==> src/rtl/puf_crp_controller.sv <==
// Arbiter-PUF challenge/response collector: LFSR challenge generation, core sequencing, R-bit response capture.
// Optional PUF_MAJORITY_VOTE_EN: each challenge evaluated three times, response bit is the majority.
module puf_crp_controller #(
  parameter int unsigned    N          = 8,
  parameter int unsigned    R          = 16,
  parameter logic [N-1:0]   TAPS       = 'hB8,
  parameter int unsigned    SETTLE_CYC = 4,
  parameter int unsigned    EVAL_CYC   = 8
) (
  input  logic         clk,
  input  logic         reset,
  input  logic         req_valid,
  output logic         req_ready,
  input  logic [N-1:0] seed,
  output logic         rsp_valid,
  input  logic         rsp_ready,
  output logic [R-1:0] rsp_data,
  output logic [N-1:0] puf_challenge,
  output logic         puf_reset,
  output logic         puf_start,
  input  logic         puf_out,
  output logic         busy
);

  localparam int unsigned CMAX0 = (SETTLE_CYC > EVAL_CYC) ? SETTLE_CYC : EVAL_CYC;
  localparam int unsigned CMAX  = (CMAX0 > 2) ? CMAX0 : 2;
  localparam int unsigned CW    = $clog2(CMAX);
  localparam int unsigned BW    = (R > 1) ? $clog2(R) : 1;

  typedef enum logic [2:0] {
    S_IDLE,
    S_CLR,
    S_SETTLE,
    S_EVAL,
    S_SAMPLE,
    S_NEXT,
    S_DONE
  } state_e;

  state_e          state_q, state_d;
  logic [N-1:0]    lfsr_q, lfsr_d;
  logic [BW-1:0]   bit_q, bit_d;
  logic [R-1:0]    data_q, data_d;
  logic [CW-1:0]   cyc_q, cyc_d;
  logic            sync1_q, sync2_q;
  logic            init_q;
`ifdef PUF_MAJORITY_VOTE_EN
  logic [1:0]      rep_q, rep_d;
  logic [1:0]      vote_q, vote_d;
`endif

  // Right-shifting Galois step; TAPS is XORed in when the bit shifted out is 1.
  function automatic logic [N-1:0] lfsr_step(input logic [N-1:0] s);
    lfsr_step = s[0] ? ((s >> 1) ^ TAPS) : (s >> 1);
  endfunction

  always_ff @(posedge clk or posedge reset) begin
    if (reset) begin
      state_q <= S_IDLE;
      lfsr_q  <= '0;
      bit_q   <= '0;
      data_q  <= '0;
      cyc_q   <= '0;
      sync1_q <= 1'b0;
      sync2_q <= 1'b0;
      init_q  <= 1'b1;
`ifdef PUF_MAJORITY_VOTE_EN
      rep_q   <= '0;
      vote_q  <= '0;
`endif
    end else begin
      state_q <= state_d;
      lfsr_q  <= lfsr_d;
      bit_q   <= bit_d;
      data_q  <= data_d;
      cyc_q   <= cyc_d;
      sync1_q <= puf_out;
      sync2_q <= sync1_q;
      init_q  <= 1'b0;
`ifdef PUF_MAJORITY_VOTE_EN
      rep_q   <= rep_d;
      vote_q  <= vote_d;
`endif
    end
  end

  always_comb begin
    state_d = state_q;
    lfsr_d  = lfsr_q;
    bit_d   = bit_q;
    data_d  = data_q;
    cyc_d   = cyc_q;
`ifdef PUF_MAJORITY_VOTE_EN
    rep_d   = rep_q;
    vote_d  = vote_q;
`endif
    case (state_q)
      S_IDLE: begin
        if (req_valid) begin
          lfsr_d  = (seed == '0) ? N'(1) : seed;
          bit_d   = '0;
          data_d  = '0;
          cyc_d   = '0;
`ifdef PUF_MAJORITY_VOTE_EN
          rep_d   = '0;
`endif
          state_d = S_CLR;
        end
      end
      S_CLR: begin
        if (cyc_q == CW'(1)) begin
          cyc_d   = '0;
          state_d = S_SETTLE;
        end else begin
          cyc_d = cyc_q + CW'(1);
        end
      end
      S_SETTLE: begin
        if (cyc_q == CW'(SETTLE_CYC - 1)) begin
          cyc_d   = '0;
          state_d = S_EVAL;
        end else begin
          cyc_d = cyc_q + CW'(1);
        end
      end
      S_EVAL: begin
        if (cyc_q == CW'(EVAL_CYC - 1)) begin
          cyc_d   = '0;
          state_d = S_SAMPLE;
        end else begin
          cyc_d = cyc_q + CW'(1);
        end
      end
      S_SAMPLE: begin
`ifdef PUF_MAJORITY_VOTE_EN
        // First two samples are parked; the third resolves the vote and commits the bit.
        if (rep_q == 2'd2) begin
          data_d[bit_q] = (vote_q[0] & vote_q[1]) | (vote_q[0] & sync2_q) |
                          (vote_q[1] & sync2_q);
          rep_d   = '0;
          state_d = S_NEXT;
        end else begin
          vote_d[rep_q[0]] = sync2_q;
          rep_d   = rep_q + 2'd1;
          state_d = S_CLR;
        end
`else
        data_d[bit_q] = sync2_q;
        state_d       = S_NEXT;
`endif
      end
      S_NEXT: begin
        lfsr_d = lfsr_step(lfsr_q);
        if (bit_q == BW'(R - 1)) begin
          state_d = S_DONE;
        end else begin
          bit_d   = bit_q + BW'(1);
          state_d = S_CLR;
        end
      end
      S_DONE: begin
        if (rsp_ready) state_d = S_IDLE;
      end
      default: state_d = S_IDLE;
    endcase
  end

  assign req_ready     = (state_q == S_IDLE);
  assign busy          = (state_q != S_IDLE);
  assign rsp_valid     = (state_q == S_DONE);
  assign rsp_data      = data_q;
  assign puf_challenge = lfsr_q;
  // init_q holds the core in clear from reset until the first clock edge.
  assign puf_reset     = init_q | (state_q == S_CLR);
  assign puf_start     = (state_q == S_EVAL) | (state_q == S_SAMPLE);

endmodule

==> config.mk <==
export PLATFORM = asap7
export DESIGN_NAME = puf_crp_controller
export DESIGN_NICKNAME = d
export VERILOG_FILES = /design/src/rtl/puf_crp_controller.sv
export SDC_FILE = /design/constraint.sdc
export NUM_CORES = 1
export LEC_CHECK = 0
export BUFFER_PORTS_ARGS = -buffer_cell BUFx2_ASAP7_75t_R
export CORE_MARGIN = 1.2
export CORE_UTILIZATION = 40
export CORNER = TC
export CTS_CLUSTER_SIZE = 8
export DETAILED_ROUTE_END_ITERATION = 10
export MAX_ROUTING_LAYER = M5
export PLACE_DENSITY = 0.73
export SLEW_MARGIN = 20
export SYNTH_ARGS = -nofsm -noshare
export SYNTH_HDL_FRONTEND = slang
export SYNTH_SLANG_ARGS = --single-unit
==> constraint.sdc <==
# times in ps, capacitances in fF
create_clock -name clk -period 210 [get_ports clk]
set_input_delay 21 -clock clk [delete_from_list [all_inputs] [get_ports clk]]
set_output_delay 21 -clock clk [all_outputs]
set_load 2 [all_outputs]
==> results by group, run 1 <==
Detailed routing
  – Routed wire length: 729 µm
  – Wire length on M4: 56 µm
  – DRT M2 WL: 271 µm
  – Count of nets left with antenna violations after detail routing: 0
  – Routed length per instance: 1.65 µm
  – Via-per-instance ratio: 6.14
  – Total number of vias: 2712
  – First-pass detailed-route iteration total: 4
  – DRC Markers: 0
  – 1st-iter DRT viols: 74
  – M3 WL: 376 µm

CTS
  – Clock Pin Slew Worst Setup and Hold Paths: 34 ps
  – Clk root buf: BUFx2_ASAP7_75t_R
  – Later-pin clock latency in the skew report: 53 ps
  – Number of buffers between clock root and the deepest sink: 2
  – TritonCTS Buffers: 5
  – H-Tree Level Count: 2
  – TritonCTS sink count: 37
  – CTS tree: built

Run status
  – Outcome: finished, violations left
  – Violations in the final reports: setup timing

Yosys
  – Mapped Area: 32.7 µm²
  – Yosys warning total: 1
  – Number of distinct library cells after synthesis: 33
  – Cell count after synthesis: 238
  – Average instance area after synthesis: 0.137 µm²
  – Sequential area share after synthesis: 42.9%
  – Flops & latches, synth: 37

Global routing
  – Largest net degree at the start of global routing: 20
  – First-pass GRT wire length: 1.22 mm
  – Global-route usage over all layers: 9.01%
  – Global-route congestion overflow total: 0
  – Via count of the first global-routing pass: 2631

Finish
  – NumNets Final: 390
  – Area of combinational cells with multiple inputs: 15.8 µm²
  – Sequential cell area: 14.0 µm²
  – Relative area change from synthesis to final layout: 42.8%
  – Ratio of cells with drive above 1 in the final layout: 43.1%
  – Share of the core filled with cells in the final layout: 60.2%
  – Finished Cell Area: 46.6 µm²
  – # diodes: 0
  – Count of fill cells added during filler insertion: 388

Power
  – Peak supply drop: 6.47 mV
  – Net load switching power: 467 µW
  – Sequential share of power: 25.5%
  – Clock network power share: 11.4%
  – Pwr Density: 25600 nW/µm²
  – Part of the total power dissipated in combinational logic: 63.1%
  – Total power: 1190 µW
  – Net switching share of the total power: 39.2%
  – Internal power of the cells: 725 µW
  – Static leakage: 0.0415 µW

Placement
  – Pre-CTS WS: -23.6 ps
  – Final weighted congestion in routability-driven placement: 0.625
  – Detail Placement HPWL: 531 µm
  – Buffers on Ports: 41
  – Post-detailed-placement cell area: 40.8 µm²

Floorplan
  – Die W: 11.4 µm
  – Number of cell rows: 32
  – Die height: 11.4 µm
  – Starting Density: 42.2%
  – Die outline area: 131 µm²
  – Core area: 77.4 µm²
  – Io pins: 42

Worst setup path
  – Kind of end point of the critical path: output port
  – Critical path peak fanout: 2
  – R2R cell count: 7
  – Required time reported for the critical path endpoint: 189 ps
  – Critical path class: register to output port
  – Nature of the critical path startpoint: register
  – Data arrival time at the worst-slack endpoint: 235 ps

Timing
  – Final Max Tran Viols: 0
  – Final setup fails: 39
  – Post-Route Setup TNS: -1235 ps
  – Setup clock skew after layout: 4.93 ps
  – Slew of the pin with the lowest slew margin: 66.0 ps
  – Worst slew margin relative to its limit: 79.4%
  – Period minus WS final: 256 ps
  – Min setup slack post-route: -45.9 ps
  – Final hold viol count: 0
  – Fin crit share: 122%
  – FMAX: 3910 MHz
  – Setup repair after global routing missed its margin: true

Run
  – Max-cap violations: 0

Worst hold path
  – Class of the most critical hold timing path: input pin to register
  – Number of cells on the worst hold path: 4
## worst max-delay path, stage by stage (launching register included)
cell and delay (ps):
DFFASRHQNx1_ASAP7_75t_R 72, BUFx3_ASAP7_75t_R 27, BUFx3_ASAP7_75t_R 19, AND2x4_ASAP7_75t_R 20, NAND2x2_ASAP7_75t_R 12, NAND2x1_ASAP7_75t_R 11, BUFx3_ASAP7_75t_R 20
## cells in the mapped netlist (all sizes together)
library cell  count  area (µm²)
AO32              7       0.816
OA21              5       0.510
AOI211            1       0.175
NOR2              5       0.437
OR4              10        1.02
OAI22            13        1.90
AND3              8       0.700
NAND3             1       0.160
AO21             14        1.22
AND5              3       0.350
TIELO             1      0.0437
OR2               2       0.175
INV              42        2.00
AND4              6       0.627
DFFASRHQN        37        14.0
AO221             1       0.146
AND2             14        1.28
NOR3              2       0.321
BUF              16        1.78
OR3              21        1.84
TIEHI             1      0.0437
AOI21             8       0.933
OA211             4       0.467
NAND2            12        1.05
XOR2              4       0.642
## per-stage QoR
| stage | std cells | hold WS (ps) |
|---|---|---|
| 2_1_floorplan | 274 | 10.6 |
| 3_3_place_gp | 401 | 26.6 |
| 3_5_place_dp | 401 | 26.5 |
| 4_1_cts | 435 | 0.679 |
| 5_1_grt | 442 | 0.288 |
| 6_report | 442 | 2.02 |
## final timing paths
| kind | start | slack (ps) | end |
|---|---|---|---|
| setup reg to reg | state_q[1] | -43 | rsp_data[9] |
| hold reg to reg | sync1_q | 42 | sync2_q |
| hold / removal | seed[0] | 2 | puf_challenge[0] |
| min in group asynchronous | reset | 7 | rsp_data[4] |
| max in group asynchronous | reset | 158 | init_q |
| setup / recovery | state_q[1] | -46 | puf_start |
## power groups by stage
stage / logic, µW / registers (µW) / clock network [µW]
after floorplan: 446 / 296 / 0
after global placement: 570 / 315 / 0
after detailed placement: 576 / 314 / 0
after CTS: 726 / 302 / 138
after global routing: 782 / 308 / 144
final: 752 / 304 / 136
## placed cells by master, fill, tap and decap left out, types with 2 or more instances in the layout
master	instances
AND2x2_ASAP7_75t_R	12
AND2x4_ASAP7_75t_R	3
AND3x1_ASAP7_75t_R	6
AND3x4_ASAP7_75t_R	2
AND4x1_ASAP7_75t_R	5
AND5x2_ASAP7_75t_R	3
AO21x1_ASAP7_75t_R	14
AO32x1_ASAP7_75t_R	7
AOI21x1_ASAP7_75t_R	8
BUFx10_ASAP7_75t_R	2
BUFx2_ASAP7_75t_R	50
BUFx3_ASAP7_75t_R	47
BUFx6f_ASAP7_75t_R	19
DFFASRHQNx1_ASAP7_75t_R	37
INVx1_ASAP7_75t_R	38
NAND2x1_ASAP7_75t_R	11
NOR2x1_ASAP7_75t_R	5
NOR3x1_ASAP7_75t_R	2
OA211x2_ASAP7_75t_R	4
OA21x2_ASAP7_75t_R	5
OAI22x1_ASAP7_75t_R	13
OR2x2_ASAP7_75t_R	2
OR3x1_ASAP7_75t_R	20
OR4x1_ASAP7_75t_R	8
OR4x2_ASAP7_75t_R	2
TIEHIx1_ASAP7_75t_R	37
XOR2x2_ASAP7_75t_R	4
## routing by layer
| metal | track usage, % | share of wire [%] | up-vias |
|---|---|---|---|
| M1 | - | - | 1054 |
| M2 | 15.2 | 37 | 1481 |
| M3 | 14.6 | 52 | 145 |
| M4 | 1.55 | 7.7 | 32 |
| M5 | 2.07 | 3.4 | 0 |
| M6 | - | 0 | 0 |
| M7 | - | 0 | - |
## cell families after synthesis
| family | Yosys count | synth area share (%) |
|---|---|---|
| compound gates | 53 | 18.9 |
| simple gates | 84 | 24.4 |
| xor+xnor | 4 | 1.96 |
| flops | 37 | 42.9 |
| other cells | 2 | 0.268 |
| buf+inv | 58 | 11.6 |
## registers in the layout, indices dropped and copies added, names as in the netlist
signal	cells
cyc_q	3
rsp_data	16
init_q	1
sync2_q	1
bit_q	4
sync1_q	1
puf_challenge	8
state_q	3
## layout make-up
class | count | share of cell area [%]
multi-input combinational | 142 | 33.9
sequential | 37 | 30.1
timing repair buffer | 111 | 22.2
inverter | 42 | 4.41
tap | 64 | 4.00
tie | 38 | 3.56
clock buffer | 8 | 1.81
## what timing repair did
item | 4_1_cts | 5_1_grt
hold buffers | 8 | 0
setup buffers | 17 | 8
pin swaps | 24 | 16
hold endpoints to repair | 41 | 0
gates resized for setup | 48 | 2
cloned | 1 | 0
endpoints found under the setup margin | 38 | 39
Power figures use the tool's default switching activity.
==> inputs of run 2 (changes only) <==
- ABC_AREA: not set -> 1
- PLACE_DENSITY: 0.73 -> 0.72
==> run 2 against run 1 <==
  * The flow still finishes with violations (setup timing)
  * Maximum frequency rose by 0.61%
  * Synthesized cell count grew 11%
  * Sequential share of layout area decreased by 2.4 points
  * Register-to-register slack improved by 3 ps
  * Largest cell class unchanged
  * Flip-flop and latch count unchanged
  * Critical endpoint is now rsp_valid
  * Clock skew decreased by 0.37 ps
  * Die area up 5.2%
  * Critical path depth down 1
==> results by group, run 2 <==
Run status
  – Outcome: finished, violations left (unchanged)
  – Violations in the final reports: setup timing (unchanged)

Timing
  – Worst slew margin relative to its limit: 77.4% (was 79.4%)
  – Final Max Tran Viols: 0 (unchanged)
  – WHS: 2.28 ps (was 2.02 ps)
  – Period minus WS final: 254 ps (was 256 ps)
  – Setup repair after global routing missed its margin: true (unchanged)
  – Final setup fails: 38 (was 39)
  – Fin crit share: 121% (was 122%)
  – Slew of the pin with the lowest slew margin: 72.4 ps (was 66.0 ps)
  – FMAX: 3930 MHz (was 3910 MHz)
  – Min setup slack post-route: -44.3 ps (was -45.9 ps)
  – Setup clock skew after layout: 4.57 ps (was 4.93 ps)
  – Final hold viol count: 0 (unchanged)

Worst hold path
  – Class of the most critical hold timing path: input pin to register (unchanged)

Yosys
  – Async set-reset flop share out of synthesis: 100% (unchanged)
  – Mapped Area: 34.8 µm² (was 32.7 µm²)
  – Cell types with the highest counts after synthesis: INVx1_ASAP7_75t_R, DFFASRHQNx1_ASAP7_75t_R, AO21x1_ASAP7_75t_R, NAND2x1_ASAP7_75t_R, OAI21x1_ASAP7_75t_R (was INVx1_ASAP7_75t_R, DFFASRHQNx1_ASAP7_75t_R, OR3x1_ASAP7_75t_R)
  – Number of distinct library cells after synthesis: 30 (was 33)
  – Yosys warning total: 1 (unchanged)
  – Synth area leaders: DFFASRHQNx1_ASAP7_75t_R, AO21x1_ASAP7_75t_R, NAND2x1_ASAP7_75t_R, INVx1_ASAP7_75t_R, OAI21x1_ASAP7_75t_R (was DFFASRHQNx1_ASAP7_75t_R, OAI22x1_ASAP7_75t_R, OR3x1_ASAP7_75t_R, INVx1_ASAP7_75t_R, AO21x1_ASAP7_75t_R)
  – Cell count after synthesis: 265 (was 238)
  – Share of Yosys cell area claimed by the top area cell type: 40.3% (was 42.9%)
  – Sequential area share after synthesis: 40.3% (was 42.9%)
  – Cell with the most instances after synthesis: INVx1_ASAP7_75t_R (unchanged)
  – Flops & latches, synth: 37 (unchanged)
  – Average instance area after synthesis: 0.131 µm² (was 0.137 µm²)
  – Largest area contributor in the netlist: DFFASRHQNx1_ASAP7_75t_R (unchanged)
  – Primary flip-flop cell chosen by synthesis mapping: DFFASRHQNx1_ASAP7_75t_R (unchanged)

Finish
  – Area of combinational cells with multiple inputs: 17.8 µm² (was 15.8 µm²)
  – Relative area change from synthesis to final layout: 45.5% (was 42.8%)
  – Finished Cell Area: 50.7 µm² (was 46.6 µm²)
  – Count of fill cells added during filler insertion: 422 (was 388)
  – Sequential cell area: 14.0 µm² (unchanged)
  – Ratio of cells with drive above 1 in the final layout: 40.7% (was 43.1%)
  – Number of standard cells in the final layout excluding fillers: 489 (was 442)
  – Largest register FFs: 16 (unchanged)
  – Most frequent standard cell in the layout excluding fill and tap cells: BUFx2_ASAP7_75t_R (unchanged)
  – NumNets Final: 436 (was 390)
  – # diodes: 0 (unchanged)
  – Commonest cells after routing, fill and taps aside: BUFx2_ASAP7_75t_R, INVx1_ASAP7_75t_R, BUFx3_ASAP7_75t_R (was BUFx2_ASAP7_75t_R, BUFx3_ASAP7_75t_R, INVx1_ASAP7_75t_R)

Global routing
  – Via count of the first global-routing pass: 2720 (was 2631)
  – Global-route usage over all layers: 9.03% (was 9.01%)
  – First-pass GRT wire length: 1.24 mm (was 1.22 mm)
  – M4 GRT Util: 1.87% (was 1.55%)
  – Largest net degree at the start of global routing: 38 (was 20)
  – Fraction of M2 tracks used by global routing: 14.5% (was 15.2%)
  – M3 demand-to-capacity share in global routing: 15.3% (was 14.6%)
  – Global-route congestion overflow total: 0 (unchanged)
  – Most heavily used metal layer in global routing: M3 (was M2)

Floorplan
  – Starting Density: 42.3% (was 42.2%)
  – Die W: 11.7 µm (was 11.4 µm)
  – Number of cell rows: 33 (was 32)
  – Die height: 11.7 µm (was 11.4 µm)
  – Core area: 82.3 µm² (was 77.4 µm²)
  – Die outline area: 138 µm² (was 131 µm²)
  – Io pins: 42 (unchanged)

CTS
  – TritonCTS Buffers: 5 (unchanged)
  – Later-pin clock latency in the skew report: 52 ps (was 53 ps)
  – Clock Pin Slew Worst Setup and Hold Paths: 33 ps (was 34 ps)
  – Clk root buf: BUFx2_ASAP7_75t_R (unchanged)
  – Number of buffers between clock root and the deepest sink: 2 (unchanged)
  – H-Tree Level Count: 2 (unchanged)
  – CTS tree: built (unchanged)
  – TritonCTS sink count: 37 (unchanged)

Placement
  – Detail Placement HPWL: 557 µm (was 531 µm)
  – Post-detailed-placement cell area: 44.4 µm² (was 40.8 µm²)
  – Buffers on Ports: 41 (unchanged)
  – Final weighted congestion in routability-driven placement: 0.605 (was 0.625)
  – Inst Count DP: 442 (was 401)

Worst setup path
  – Nature of the critical path startpoint: register (unchanged)
  – Critical path class: register to output port (unchanged)
  – Data arrival time at the worst-slack endpoint: 233 ps (was 235 ps)
  – Required time reported for the critical path endpoint: 189 ps (about the same)
  – Critical path peak fanout: 3 (was 2)
  – Kind of end point of the critical path: output port (unchanged)

Power
  – Static leakage: 0.0585 µW (was 0.0415 µW)
  – Pwr Density: 5690 nW/µm² (was 25600 nW/µm²)
  – Peak supply drop: 1.96 mV (was 6.47 mV)
  – Total power: 288 µW (was 1190 µW)

Detailed routing
  – Via-per-instance ratio: 5.66 (was 6.14)
  – Routed length per instance: 1.55 µm (was 1.65 µm)
  – Routed wire length: 759 µm (was 729 µm)
  – 1st-iter DRT viols: 33 (was 74)
  – DRC Markers: 0 (unchanged)
  – First-pass detailed-route iteration total: 3 (was 4)
  – Total number of vias: 2770 (was 2712)
  – DRT M2 WL: 280 µm (was 271 µm)
  – Wire length on M4: 54 µm (was 56 µm)
  – Count of nets left with antenna violations after detail routing: 0 (unchanged)
  – M3 WL: 407 µm (was 376 µm)

Run
  – Max-cap violations: 0 (unchanged)
==> run 2: cell count changes in the layout (fill, tap and decap cells not counted), sizes merged, moves of 5 or more <==
cell   before  now
AND4        6    1
AO21       14   26
AO32        7    0
BUF       119  130
INV        42   56
NAND2      12   29
NOR2        5   18
OAI21       0   19
OAI22      13    7
OR3        21   13
OR4        10    0
==> run 2: metal layers <==
metal	vias up	part of all wire, %
M1	1113	-
M3	118	54
M5	0	2.2
M7	-	0
M6	0	0
M2	1523	37
M4	16	7.1
==> run 2: cell families after synthesis <==
logic type / after synthesis / share of synthesized area [%]
and+or+nand+nor: 89 / 25.1
AOI/OAI and AO/OA: 69 / 22.5
buffers and inverters: 64 / 10.0
DFF: 37 / 40.3
xor gates and xnor gates: 4 / 1.84
other: 2 / 0.251
==> run 2: stage by stage <==
stage	util [%]	setup TNS, ps	worst slack (ps)
2_1_floorplan	-	-641	-43.0
3_3_place_gp	54.0	-397	-18.1
3_5_place_dp	54.0	-509	-21.7
4_1_cts	60.0	-1090	-41.9
5_1_grt	61.6	-1509	-53.9
6_report	61.6	-1154	-44.3
==> run 2: worst paths after layout <==
kind / startpoint / end / slack [ps] / cells after the start
setup reg to reg: state_q[0] / bit_q[2] / -41 / 7
min in group asynchronous: reset / puf_challenge[2] / 6 / 4
hold reg to reg: sync1_q / sync2_q / 49 / 1
max in group asynchronous: reset / init_q / 161 / 4
setup / recovery: state_q[1] / rsp_valid / -44 / 5
hold / removal: seed[4] / puf_challenge[4] / 2 / 4
==> run 2: power by group <==
| group | internal [µW] | switching [µW] |
|---|---|---|
| logic | 8.93 | 15.9 |
| registers | 152 | 0.799 |
| clock network | 44.9 | 65.4 |
==> run 2: final cells by class <==
class / instances / share of cell area [%]
clock buffers: 7 / 1.21
inverters: 56 / 5.30
multi-input cells: 162 / 35.1
flip-flops and latches: 37 / 27.7
well taps: 66 / 3.80
tie cells: 38 / 3.28
repair buffers: 123 / 23.6
==> run 2: timing repair <==
action | 4_1_cts | 5_1_grt
gates cloned | 1 | 1
setup buffers | 20 | 7
setup endpoints to repair | 39 | 39
gates resized for setup | 39 | 14
hold buffers | 12 | 0
pin swaps | 13 | 8
endpoints found under the hold margin | 46 | 0
==> run 2: worst max-delay path: stages, from the launching register on <==
cell and delay, ps:
DFFASRHQNx1_ASAP7_75t_R 79, BUFx3_ASAP7_75t_R 35, NOR2x2_ASAP7_75t_R 13, BUFx3_ASAP7_75t_R 19, AND2x4_ASAP7_75t_R 18, BUFx6f_ASAP7_75t_R 15
